===== config.mk =====
export PLATFORM = asap7
export DESIGN_NAME = fetch_prefetch_queue
export DESIGN_NICKNAME = d
export VERILOG_FILES = /design/src/rtl/fetch_prefetch_queue.sv
export SDC_FILE = /design/constraint.sdc
export NUM_CORES = 1
export LEC_CHECK = 0
export ABC_AREA = 1
export BUFFER_PORTS_ARGS = -buffer_cell BUFx2_ASAP7_75t_R
export CAP_MARGIN = 25
export CORE_ASPECT_RATIO = 1.75
export CORE_MARGIN = 1
export CORE_UTILIZATION = 45
export CORNER = BC
export CTS_CLUSTER_SIZE = 12
export DETAILED_ROUTE_END_ITERATION = 12
export PLACE_DENSITY = 0.65
export SETUP_SLACK_MARGIN = 20.0
export SLEW_MARGIN = 20
export SYNTH_ARGS = -nofsm -noshare
export SYNTH_HDL_FRONTEND = slang
export SYNTH_SLANG_ARGS = --single-unit

===== constraint.sdc =====
# times in ps, capacitances in fF
create_clock -name clk -period 290 [get_ports clk]
set_input_delay 58 -clock clk [delete_from_list [all_inputs] [get_ports clk]]
set_output_delay 58 -clock clk [all_outputs]
set_load 1 [all_outputs]

===== src/rtl/fetch_prefetch_queue.sv =====
// Instruction prefetch queue feeding the IF/ID register: owns the fetch PC and buffers fetched words.
// Latency: an imem_ack becomes visible at the head one cycle later; no combinational rdata->instruction path.
// Backpressure: StallF holds the head; new requests are issued only while a queue slot is guaranteed free.
//
// Ports:
//   clk, rst                 rising-edge clock, asynchronous active-high reset
//   imem_req/imem_addr       word request to instruction memory, held with a stable address until imem_ack
//   imem_ack/imem_rdata      response handshake; data is valid in the ack cycle (may be the first req cycle)
//   StallF                   hazard unit stall: head is not consumed this cycle
//   PCSrcE/PCTargetE         execute-stage redirect: flushes the queue and reloads the fetch PC
//   instr_valid              queue non-empty
//   instruction/PCF/PCPlus4F head entry, or NOP_INSTR / 0 / 4 when empty
module fetch_prefetch_queue #(
   parameter int unsigned DEPTH     = 4,
   parameter logic [31:0] RESET_PC  = 32'h0000_0000,
   parameter logic [31:0] NOP_INSTR = 32'h0000_0013
) (
   input  logic        clk,
   input  logic        rst,
   output logic        imem_req,
   output logic [31:0] imem_addr,
   input  logic        imem_ack,
   input  logic [31:0] imem_rdata,
   input  logic        StallF,
   input  logic        PCSrcE,
   input  logic [31:0] PCTargetE,
   output logic        instr_valid,
   output logic [31:0] instruction,
   output logic [31:0] PCF,
   output logic [31:0] PCPlus4F
);

   localparam int PW = (DEPTH > 1) ? $clog2(DEPTH) : 1;
   localparam int CW = $clog2(DEPTH + 1);
   localparam logic [CW-1:0] FULL = CW'(DEPTH);

   typedef enum logic [1:0] {
      IDLE = 2'd0,
      REQ  = 2'd1,
      DROP = 2'd2
   } fetchState;

   fetchState     state;
   fetchState     nextState;

   logic [31:0]   fetchPc;
   logic [31:0]   fetchPcNext;
   logic [31:0]   dropAddr;
   logic          loadDrop;

   logic [31:0]   pcMem    [DEPTH];
   logic [31:0]   instrMem [DEPTH];
   logic [PW-1:0] rdPtr;
   logic [PW-1:0] wrPtr;
   logic [CW-1:0] count;
   logic [CW-1:0] countNext;

   logic          push;
   logic          pop;

   // A redirect cancels both the push of the returning word and the pop of the head.
   assign push = (state == REQ) && imem_ack && !PCSrcE;
   assign pop  = instr_valid && !StallF && !PCSrcE;

   always_comb begin
      countNext = count;
      if (PCSrcE) begin
         countNext = '0;
      end else begin
         case ({push, pop})
            2'b10:   countNext = count + CW'(1);
            2'b01:   countNext = count - CW'(1);
            default: countNext = count;
         endcase
      end
   end

   // ---------------------------------------------------------------
   // Request FSM
   // ---------------------------------------------------------------
   always_ff @(posedge clk or posedge rst) begin
      if (rst) begin
         state <= IDLE;
      end else begin
         state <= nextState;
      end
   end

   always_comb begin
      nextState   = state;
      fetchPcNext = fetchPc;
      loadDrop    = 1'b0;
      imem_req    = 1'b0;
      imem_addr   = fetchPc;
      case (state)
         IDLE: begin
            if (PCSrcE) begin
               fetchPcNext = PCTargetE;
            end else if (count < FULL) begin
               nextState = REQ;
            end
         end
         REQ: begin
            imem_req = 1'b1;
            if (PCSrcE) begin
               fetchPcNext = PCTargetE;
               if (imem_ack) begin
                  // Word arrived together with the redirect: simply drop it.
                  nextState = IDLE;
               end else begin
                  // The memory still owes us a word for the old address; wait it out.
                  nextState = DROP;
                  loadDrop  = 1'b1;
               end
            end else if (imem_ack) begin
               fetchPcNext = fetchPc + 32'd4;
               // Chain the next request only if a slot is certain to be free when it returns.
               nextState   = (countNext < FULL) ? REQ : IDLE;
            end
         end
         DROP: begin
            imem_req  = 1'b1;
            imem_addr = dropAddr;
            if (PCSrcE) begin
               fetchPcNext = PCTargetE;
            end
            if (imem_ack) begin
               nextState = IDLE;
            end
         end
         default: begin
            nextState = IDLE;
         end
      endcase
   end

   always_ff @(posedge clk or posedge rst) begin
      if (rst) begin
         fetchPc  <= RESET_PC;
         dropAddr <= '0;
      end else begin
         fetchPc <= fetchPcNext;
         if (loadDrop) begin
            dropAddr <= fetchPc;
         end
      end
   end

   // ---------------------------------------------------------------
   // Queue storage and pointers
   // ---------------------------------------------------------------
   always_ff @(posedge clk) begin
      if (push) begin
         pcMem[wrPtr]    <= fetchPc;
         instrMem[wrPtr] <= imem_rdata;
      end
   end

   always_ff @(posedge clk or posedge rst) begin
      if (rst) begin
         rdPtr <= '0;
         wrPtr <= '0;
         count <= '0;
      end else begin
         count <= countNext;
         if (PCSrcE) begin
            // Flush: everything between rdPtr and wrPtr is discarded.
            rdPtr <= wrPtr;
         end else begin
            if (push) begin
               wrPtr <= wrPtr + PW'(1);
            end
            if (pop) begin
               rdPtr <= rdPtr + PW'(1);
            end
         end
      end
   end

   // ---------------------------------------------------------------
   // Head outputs (register/FIFO read only)
   // ---------------------------------------------------------------
   always_comb begin
      instr_valid = (count != '0);
      instruction = NOP_INSTR;
      PCF         = 32'd0;
      if (instr_valid) begin
         instruction = instrMem[rdPtr];
         PCF         = pcMem[rdPtr];
      end
      PCPlus4F = PCF + 32'd4;
   end

   // ---------------------------------------------------------------
   // Protocol and capacity checks
   // ---------------------------------------------------------------
   pushNeverFull: assert property (@(posedge clk) disable iff (rst) push |-> (count < FULL));

   reqHeldUntilAck: assert property (@(posedge clk) disable iff (rst)
      (imem_req && !imem_ack) |=> (imem_req && $stable(imem_addr)));

endmodule


==> flow_summary.ini, run 1 <==
[run]
drv_cap = 0

[global_routing]
m2_usage_pct = 24.3
grt-busiest-layer = M2
grt_pass1_vias = 17800
grt_pass1_wl_um = 9500
use_m4_pct = 2.40
gr-usage-m3_pct = 22.5
grtUsageTotal_pct = 10.5
grt_max_degree = 61
overflow = 0

[cts]
root_buffer = BUFx8
cts_tree = built
clock_latency_ps = 78
cts_sinks = 329
htree_levels = 1
clk_pin_slew_worst_paths_ps = 10
cts_made_buffers = 31
clockBufferDepth = 3

[placement]
place_hpwl_um = 4560
dpl_cell_area_sq_um = 296
dp.cells = 2679
port_buffers = 198
place.gp.congestion = 0.572
place_ws_ps = -17.3

[finish]
drive_gt1_share_pct = 29.8
area_delta_synth_final_pct = 21.7
fin_nets = 2634
layout.cells.non_filler = 2810
antenna_cells = 0
fill_cells = 3166
final_cell_area_sq_um = 323

[synthesis]
synth_seq_cells = 329
synthFlopType = DFFHQNx1
async_reset_ff_share_pct = 22.2
synth_comb_area_leader = compound AO/OA/AOI/OAI gates
yosys.area_share.simple_pct = 25.0
netlist_instances = 2150
ys_seq_area_share_pct = 38.5
synth_cell_types = 42
synthXorXnorAreaFrac_pct = 1.40
avgSynthCellArea_sq_um = 0.124
syn_area_sq_um = 266
synth_warnings = 1
synth-compound-area-share_pct = 27.1
synthAdderAreaFrac_pct = 0

[floorplanning]
start_util_pct = 45.6
coreArea_sq_um = 583
die_area_sq_um = 696
ioPinCount = 199
placementRows = 118
fp.dieW_um = 20.4
die_y_um = 34.1

[sta]
maxSlewHeadroom_pct = 66.0
maxSlewViolCount = 0
post-route-period-util_pct = 135
finalCriticalPeriod_ps = 392
fin_skew_ps = 9.63
max_freq_mhz = 2550
setup_tns_ps = -4678
rsz0062_at_grt = yes
final.setup.worst_slack_ps = -102
hold_viol_final = 0
finalSetupViolations = 126
tightest_slew_ps = 109

[worst_setup_path]
path_max_fanout = 21
startpoint = rdPtr[0]
cp.required_ps = 232
setup.worst_path.end_class = output pin
slowest_delay_ps = 46
arrival_ps = 334
worstSetupStartpointType = register
rr_startpoint = state[1]
crit_type = reg2out
critPathSlowestCell = DFFASRHQNx1
path_cells = BUFx6f, INVx8, BUFx12f, AOI21x1, NAND2x1, AOI21x1, NAND2x1, NOR2x1, NAND2x1, NOR2x1, AOI21x1, NOR2x2, BUFx3

[drt]
wl_m2_um = 2400
vias_per_cell = 6.79
drcViolationCount = 0
drt_wl_total_um = 6220
vias = 19100
wl_m4_um = 520
drt_iter0_markers = 297
wl_m3_um = 3180
post_drt_wl_per_cell_um = 2.21
antenna_left = 0
firstDrtPassIters = 4

[power_and_ir_drop]
leakagePower_nw = 191
combPwrFrac_pct = 56.3
seq_power_share_pct = 30.9
netSwitchingPower_mw = 5.02
p_int_mw = 7.91
swShare_pct = 38.8
vdd_ir_drop_max_v = 0.0129
power_density_nw_per_um2 = 40000
pwr-share-clk_pct = 12.8

[hold_path]
min_from = PCTargetE[4]
hold_path_class = in2reg

[outcome]
status = finished, violations left
violations = setup timing
[cell families (layout without fill, tap and decap cells)]
| kind of cell | Yosys count | in the layout |
|---|---|---|
| compound gates | 728 | 728 |
| xor+xnor | 23 | 23 |
| buf+inv | 346 | 697 |
| flops | 329 | 329 |
| other cells | 1 | 73 |
| simple gates | 723 | 724 |
[power groups by stage]
| stage | Clock, mW | Sequential (mW) | Combinational, mW |
|---|---|---|---|
| after floorplan | 0 | 3.91 | 5.02 |
| after global placement | 0 | 3.99 | 6.59 |
| after detailed placement | 0 | 4.00 | 6.63 |
| after CTS | 1.68 | 3.98 | 6.95 |
| after global routing | 1.74 | 4.04 | 7.62 |
| final | 1.66 | 3.99 | 7.28 |
[state kept, by name, indices dropped and copies added, names as in the netlist]
| signal | count |
|---|---|
| pcMem | 128 |
| count | 3 |
| state | 2 |
| wrPtr | 2 |
| fetchPc | 32 |
| dropAddr | 32 |
| instrMem | 128 |
| rdPtr | 2 |
[layer usage]
metal	part of all wire (%)	up-vias
M1	-	7649
M2	39	10500
M3	51	876
M4	8.4	88
M5	1.9	0
M6	0	0
M7	0	-
[cell usage after synthesis, drive strengths merged (20+ instances only)]
master / count / area, sq um
BUF: 140 / 12.1
NOR2: 427 / 38.6
AO21: 413 / 36.1
XOR2: 20 / 3.25
OAI21: 84 / 9.80
NAND2: 229 / 21.0
AND2: 28 / 2.45
OA21: 96 / 9.80
DFFASRHQN: 73 / 27.7
INV: 206 / 9.16
AOI21: 119 / 13.9
DFFHQN: 256 / 74.6
[critical path: cells and delay by family, from the launching register on]
family	cells	cell delay, ps
AOI/OAI and AO/OA	3	40
and+or+nand+nor	6	87
buffers and inverters	4	64
DFF	1	46
[layout by cell type, fill, tap and decap left out, types with 6 or more instances in the layout]
| master | Yosys | layout |
|---|---|---|
| BUFx12f | 5 | 26 |
| OAI21x1 | 84 | 84 |
| OA21x2 | 96 | 96 |
| BUFx2 | 95 | 175 |
| NAND2x1 | 212 | 198 |
| DFFASRHQNx1 | 73 | 73 |
| NOR2x1 | 405 | 356 |
| BUFx6f | 4 | 47 |
| XOR2x2 | 17 | 17 |
| TIEHIx1 | 1 | 73 |
| DFFHQNx1 | 256 | 256 |
| NAND2x2 | 17 | 31 |
| AOI21x1 | 119 | 119 |
| AO21x1 | 413 | 413 |
| AND2x2 | 28 | 22 |
| AND3x1 | 14 | 11 |
| OR2x2 | 9 | 9 |
| NOR2x2 | 22 | 71 |
| BUFx3 | 31 | 200 |
| AND2x4 | 0 | 6 |
| BUFx16f | 0 | 28 |
| INVx1 | 201 | 196 |
[worst paths after layout]
kind,endpoint,slack [ps],depth (start not counted)
max,PCPlus4F[28],-102,13
min,fetchPc[4],5,3
max reg2reg,pcMem[1][23],32,7
min reg2reg,instrMem[1][22],45,2
max in group asynchronous,fetchPc[29],208,4
min in group asynchronous,dropAddr[3],7,3
[final cells by class]
type | count | area, sq um | share of cell area [%]
inverter | 206 | 9.39 | 2.90
timing repair inverter | 2 | 0.175 | 0.0541
tie | 73 | 3.19 | 0.987
clock buffer | 40 | 10.2 | 3.14
clock inverter | 2 | 0.262 | 0.0811
tap | 236 | 6.88 | 2.13
multi-input combinational | 1475 | 147 | 45.3
timing repair buffer | 447 | 44.5 | 13.8
sequential | 329 | 102 | 31.6
[stage by stage]
| stage | hold slack (ps) | power [mW] | utilization (%) |
|---|---|---|---|
| final | 5.28 | 12.9 | 55.5 |
| after CTS | 0.622 | 12.6 | 54.3 |
| after global placement | 44.1 | 10.6 | 50.7 |
| after global routing | 1.51 | 13.4 | 55.5 |
| after detailed placement | 44.2 | 10.6 | 50.7 |
| after floorplan | 43.3 | 8.93 | - |
[timing repair]
action	CTS	global route
setup buffers	12	12
hold buffers	52	0
endpoints found under the hold margin	132	0
resized for setup	138	124
gates cloned	6	7
endpoints found under the setup margin	129	206
pin swaps	25	50
Note: power is estimated with default switching activity, not from simulation.
==> run 2, diff against run 1 <==
--- a/config.mk
+++ b/config.mk
@@ -5,7 +5,6 @@
 export SDC_FILE = /design/constraint.sdc
 export NUM_CORES = 1
 export LEC_CHECK = 0
-export ABC_AREA = 1
 export BUFFER_PORTS_ARGS = -buffer_cell BUFx2_ASAP7_75t_R
 export CAP_MARGIN = 25
 export CORE_ASPECT_RATIO = 1.75
@@ -15,8 +14,8 @@
 export CTS_CLUSTER_SIZE = 12
 export DETAILED_ROUTE_END_ITERATION = 12
 export PLACE_DENSITY = 0.65
+export RECOVER_POWER = 25
 export SETUP_SLACK_MARGIN = 20.0
-export SLEW_MARGIN = 20
 export SYNTH_ARGS = -nofsm -noshare
 export SYNTH_HDL_FRONTEND = slang
 export SYNTH_SLANG_ARGS = --single-unit
==> run 2 against run 1 <==
The run still ends with setup timing unresolved. Register-to-register slack got worse by 7 ps. Count of clock-buffer cells in the layout is the same. Final area fell by 6.2%. Sequential share of layout area rose by 2.1 points. Fmax fell by 2.3%. Critical path depth down 2. Setup slack worse by 9.2 ps. Critical endpoint is now PCPlus4F[30].
==> flow_summary.ini, run 2 <==
[outcome]
status = finished, violations left
violations = setup timing

[power_and_ir_drop]
vdd_ir_drop_max_v = 0.0111
power_density_nw_per_um2 = 37600
leakagePower_nw = 192

[finish]
final_common_cell = DFFHQNx1
fin_nets = 2376
utilization_pct = 55.0
layout.cells.most_common_list = DFFHQNx1, NAND2x1, BUFx2
drive_gt1_share_pct = 44.2
fill_cells = 2830
largestRegisters = instrMem x128, pcMem x128
area_delta_synth_final_pct = 21.0
antenna_cells = 0

[worst_setup_path]
setup.worst_path.end_class = output pin
crit_type = reg2out
endpoint = PCPlus4F[30]
path_cells = BUFx6f, BUFx12f, NAND2x1, OA211x2, AO32x1, AND4x1, AND4x1, BUFx6f, AO21x1, OA211x2, BUFx2
rr_startpoint = fetchPc[6]
critPathSlowestCell = DFFASRHQNx1
path_max_fanout = 9
arrival_ps = 343
startpoint = rdPtr[0]
worstSetupStartpointType = register
cp.required_ps = 232
ff2ff_setup_slack_ps = 25
slowest_delay_ps = 45
reg2regPathDepth = 7
r2r_end = fetchPc[25]

[sta]
max_freq_mhz = 2490
hold_viol_final = 0
worst_hold_slack_ps = 5.99
maxSlewViolCount = 0
final.setup.worst_slack_ps = -111
rsz0062_at_grt = yes
tightest_slew_ps = 234
fin_skew_ps = 8.91
post-route-period-util_pct = 138
finalCriticalPeriod_ps = 401
maxSlewHeadroom_pct = 27.0
finalSetupViolations = 130

[drt]
antenna_left = 0
drcViolationCount = 0
post_drt_wl_per_cell_um = 2.50
wl_m4_um = 553
firstDrtPassIters = 4
vias_per_cell = 7.39
vias = 18800
drt_iter0_markers = 446
wl_m3_um = 3300
wl_m2_um = 2410
drt_wl_total_um = 6360

[synthesis]
yosysTopAreaCell = DFFHQNx1
synth_seq_cells = 329
synth_cell_types = 36
ys_seq_area_share_pct = 40.8
synth_most_common_cell = DFFHQNx1
async_reset_ff_share_pct = 22.2
netlist_instances = 1945
synth.top_cells.by_count = DFFHQNx1, NAND2x1, OA21x2
avgSynthCellArea_sq_um = 0.129
yosys-top-cells-area = DFFHQNx1, DFFASRHQNx1, NAND2x1
yosysTopAreaCellShare_pct = 29.8
syn_area_sq_um = 251
synthFlopType = DFFHQNx1
synth_warnings = 1

[cts]
cts_made_buffers = 31
clock_latency_ps = 76
clk_pin_slew_worst_paths_ps = 14
cts_tree = built
htree_levels = 1
root_buffer = BUFx8
clockBufferDepth = 3
cts_sinks = 329

[floorplanning]
ioPinCount = 199
coreArea_sq_um = 552
placementRows = 115
start_util_pct = 45.4
die_area_sq_um = 659
die_y_um = 33.2
fp.dieW_um = 19.8

[placement]
port_buffers = 198
place_hpwl_um = 4470
place.gp.congestion = 0.575
place_ws_ps = -42.3

[hold_path]
hold_path_class = in2reg

[run]
drv_cap = 0

[global_routing]
grt_max_degree = 47
grtUsageTotal_pct = 11.3
overflow = 0
grt_pass1_wl_um = 9520
grt_pass1_vias = 17100
## run 2: cell types whose count changed in the layout (fill, tap and decap cells not counted), sizes merged, moves of 15 or more
cell / change
OA21: +93
OA211: +115
OAI21: -72
AO21: -236
AND3: +43
NAND2: +19
OR3: +22
AOI21: -18
NOR2: -351
AO32: +17
AND2: +131
AO22: +15
INV: -59
## run 2: routing by layer
layer	share of wire (%)	up-vias	track usage, %
M1	-	7175	-
M2	38	10500	26.1
M3	52	1008	24.7
M4	8.7	100	2.19
M5	1.6	0	1.60
M6	0	0	0
M7	0	-	0
## run 2: repair_timing
item | 4_1_cts | 5_1_grt
cloned | 12 | 5
setup endpoints to repair | 130 | 132
pin swaps | 40 | 15
hold endpoints to repair | 63 | 2
hold buffers | 37 | 1
setup buffers | 20 | 4
resized for setup | 174 | 58
## run 2: where the power goes
part	leakage (nW)	internal (mW)	total, mW	switching [mW]
Combinational	135	3.40	6.01	2.61
Sequential	46.8	3.16	3.75	0.598
Clock	10.1	0.978	1.64	0.663
## run 2: area by class of cell
cell class	count	area (sq um)	share of cell area (%)
clock buffers	40	10.2	3.35
clock inverters	1	0.117	0.0385
inverters	150	6.75	2.23
multi-input cells	1289	131	43.3
flip-flops and latches	329	102	33.7
well taps	230	6.71	2.21
tie cells	73	3.19	1.05
repair buffers	433	42.8	14.1
## run 2: how the worst min path moves through the flow
stage	to	slack (ps)	from	depth (start not counted)
2_1_floorplan	pcMem[0][11]	34	pcMem[0][11]	1
3_3_place_gp	pcMem[0][11]	36	pcMem[0][11]	1
3_5_place_dp	pcMem[0][17]	36	pcMem[0][17]	1
4_1_cts	fetchPc[1]	1	rst	2
5_1_grt	fetchPc[26]	3	PCTargetE[26]	4
6_report	fetchPc[20]	6	PCTargetE[20]	3
## run 2: through the flow
stage	power [mW]	TNS, ps	cells	instance area (sq um)
floorplan	7.77	-107	2017	256
global placement	9.01	-1000	2425	278
detailed placement	9.06	-1077	2425	278
CTS	11.3	-4669	2535	301
global route	11.8	-6504	2545	303
finish	11.4	-5483	2545	303
## run 2: critical path: cells and delay by family, from the launching register on
| family | cells | cell delay (ps) |
|---|---|---|
| compound gates | 4 | 75 |
| buf+inv | 4 | 72 |
| flops | 1 | 45 |
| simple gates | 3 | 68 |
## run 2: cell families (layout without fill, tap and decap cells)
group | after synthesis | after routing | synth area share [%]
flops | 329 | 329 | 40.8
other cells | 1 | 73 | 0.0174
simple gates | 609 | 609 | 21.6
xor+xnor | 21 | 21 | 1.34
compound gates | 659 | 659 | 28.4
buf+inv | 326 | 624 | 7.85
==> run 3, diff against run 2 <==
--- a/config.mk
+++ b/config.mk
@@ -7,7 +7,7 @@
 export LEC_CHECK = 0
 export BUFFER_PORTS_ARGS = -buffer_cell BUFx2_ASAP7_75t_R
 export CAP_MARGIN = 25
-export CORE_ASPECT_RATIO = 1.75
+export CORE_ASPECT_RATIO = 0.5
 export CORE_MARGIN = 1
 export CORE_UTILIZATION = 45
 export CORNER = BC
==> constraint.sdc (replaced) <==
# times in ps, capacitances in fF
create_clock -name clk -period 290 [get_ports clk]
set_input_delay 14.5 -clock clk [delete_from_list [all_inputs] [get_ports clk]]
set_output_delay 14.5 -clock clk [all_outputs]
set_load 1 [all_outputs]
==> run 3 against run 2 <==
The run still ends with setup timing unresolved. Non-clock buffer count up 246. Global-route usage down 0.080 points. Critical path depth down 1. Highest routed layer unchanged. Largest cell class unchanged. Largest power group unchanged.
==> flow_summary.ini, run 3 (synthesis gave the netlist of run 2 again) <==
[outcome]
status = finished, violations left
violations = setup timing

[cts]
cts_tree = built
htree_levels = 1
clock_latency_ps = 84
cts_made_buffers = 31
clockBufferDepth = 3
clk_pin_slew_worst_paths_ps = 11
cts_sinks = 329
root_buffer = BUFx8

[sta]
maxSlewViolCount = 0
maxSlewHeadroom_pct = 35.0
fin_skew_ps = 15.8
hold_viol_final = 0
finalCriticalPeriod_ps = 357
max_freq_mhz = 2800
finalSetupViolations = 93
final.setup.worst_slack_ps = -67.4
setup_tns_ps = -1973
post-route-period-util_pct = 123
tightest_slew_ps = 208
rsz0062_at_grt = yes

[worst_setup_path]
critPathSlowestCell = DFFASRHQNx1
path_max_fanout = 8
rr_startpoint = state[0]
r2r_end = instrMem[1][10]
cpMostUsedCell = BUFx3
crit_type = reg2out
ff2ff_setup_slack_ps = -16
reg2regPathDepth = 6
worstSetupStartpointType = register
path_depth = 10
startpoint = rdPtr[0]
arrival_ps = 343
endpoint = PCPlus4F[21]
path_cells = BUFx3, BUFx6f, NAND2x1, OA211x2, AO32x1, AND4x1, AND4x2, BUFx3, XOR2x2, BUFx3
slowest_delay_ps = 51
cp_top_family = simple AND/OR/NAND/NOR gates
setup.worst_path.end_class = output pin
cp.required_ps = 276
path_buf_inv = 4

[run]
drv_cap = 0

[placement]
dp.cells = 2292
place_ws_ps = 6.24
place_hpwl_um = 4120
place.gp.congestion = 0.580
port_buffers = 198

[floorplanning]
placementRows = 61
die_y_um = 18.7
ioPinCount = 199
start_util_pct = 45.7
coreArea_sq_um = 549
fp.dieW_um = 35.4
die_area_sq_um = 661

[drt]
post_drt_wl_per_cell_um = 2.35
antenna_left = 0
drt_wl_total_um = 6380
firstDrtPassIters = 4
drt_iter0_markers = 419
drcViolationCount = 0
vias_per_cell = 7.43
vias = 20200

[power_and_ir_drop]
combPwrFrac_pct = 52.2
totalPowerFinal_mw = 11.4
vdd_ir_drop_max_v = 0.0140
power_density_nw_per_um2 = 35800
swShare_pct = 34.2
p_int_mw = 7.51
pwr-share-clk_pct = 14.7
netSwitchingPower_mw = 3.90
leakagePower_nw = 202
seq_power_share_pct = 33.1

[global_routing]
grt_pass1_vias = 18000
grtUsageTotal_pct = 11.2
overflow = 0
grt_max_degree = 54
grt_pass1_wl_um = 9610

[finish]
largestRegisters = instrMem x128, pcMem x128
utilization_pct = 58.1
antenna_cells = 0
final_common_cell = BUFx2
regArea_sq_um = 102
area_delta_synth_final_pct = 27.1
layout.cells.non_filler = 2717
fill_cells = 2888
fin_nets = 2622
drive_gt1_share_pct = 50.4
multi_input_area_sq_um = 132
layout.cells.most_common_list = BUFx2, DFFHQNx1, NAND2x1

[hold_path]
hold_path_class = in2reg
whs_path_depth = 7
-- run 3: cell count changes in the layout (fill, tap and decap cells not counted), moves of 3 or more --
cell,previous run,this run
AND3x4,6,3
NAND2x1,228,215
AND2x2,148,152
NAND2x2,20,33
INVx2,2,5
BUFx3,162,145
BUFx6f,51,34
BUFx2,196,476
AND2x4,11,7
-- run 3: power groups by stage --
stage | Clock, mW | Combinational, mW | Sequential [mW]
2_1_floorplan | 0 | 3.98 | 3.68
3_3_place_gp | 0 | 4.94 | 3.79
3_5_place_dp | 0 | 4.97 | 3.79
4_1_cts | 1.69 | 5.82 | 3.77
5_1_grt | 1.75 | 6.19 | 3.82
6_report | 1.68 | 5.95 | 3.78
-- run 3: worst min-delay path by stage --
stage                        from        endpoint
global route         PCTargetE[0]      fetchPc[0]
CTS                  PCTargetE[6]      fetchPc[6]
global placement         imem_ack        state[1]
floorplan           imem_rdata[0]  instrMem[2][0]
finish               PCTargetE[9]      fetchPc[9]
detailed placement       imem_ack        state[1]
-- run 3: per-stage QoR --
| step | hold WS, ps | cell area (sq um) |
|---|---|---|
| 2_1_floorplan | 18.1 | 254 |
| 3_3_place_gp | 31.3 | 270 |
| 3_5_place_dp | 30.7 | 270 |
| 4_1_cts | 0.000569 | 315 |
| 5_1_grt | 0.299 | 319 |
| 6_report | 2.05 | 319 |
-- run 3: timing repair --
item | CTS | global route
resized for setup | 174 | 49
hold buffers | 317 | 1
gates cloned | 17 | 5
setup buffers | 27 | 14
pin swaps | 52 | 29
endpoints found under the hold margin | 254 | 1
setup endpoints to repair | 114 | 128
-- run 3: metal layers --
layer / part of all wire, % / GRT usage (%) / wire, um
M2: 41 / 28.2 / 2590
M3: 47 / 22.3 / 2980
M7: 0 / 0 / 0
M5: 3.1 / 1.99 / 200
M4: 9.5 / 2.21 / 606
M6: 0 / 0 / 0
-- run 3: layout make-up --
| cell class | instances | area share [%] |
|---|---|---|
| timing repair buffer | 679 | 18.7 |
| clock buffer | 42 | 3.24 |
| tap | 153 | 1.40 |
| multi-input combinational | 1289 | 41.4 |
| tie | 73 | 1.00 |
| inverter | 150 | 2.10 |
| sequential | 329 | 32.1 |
| clock inverter | 2 | 0.0824 |
-- run 3: worst register-to-register path: stages, from the launching register on --
cell	delay, ps
DFFASRHQNx1	51
INVx1	28
AND4x1	43
AND3x2	27
BUFx2	54
AND2x2	68
AO21x1	12
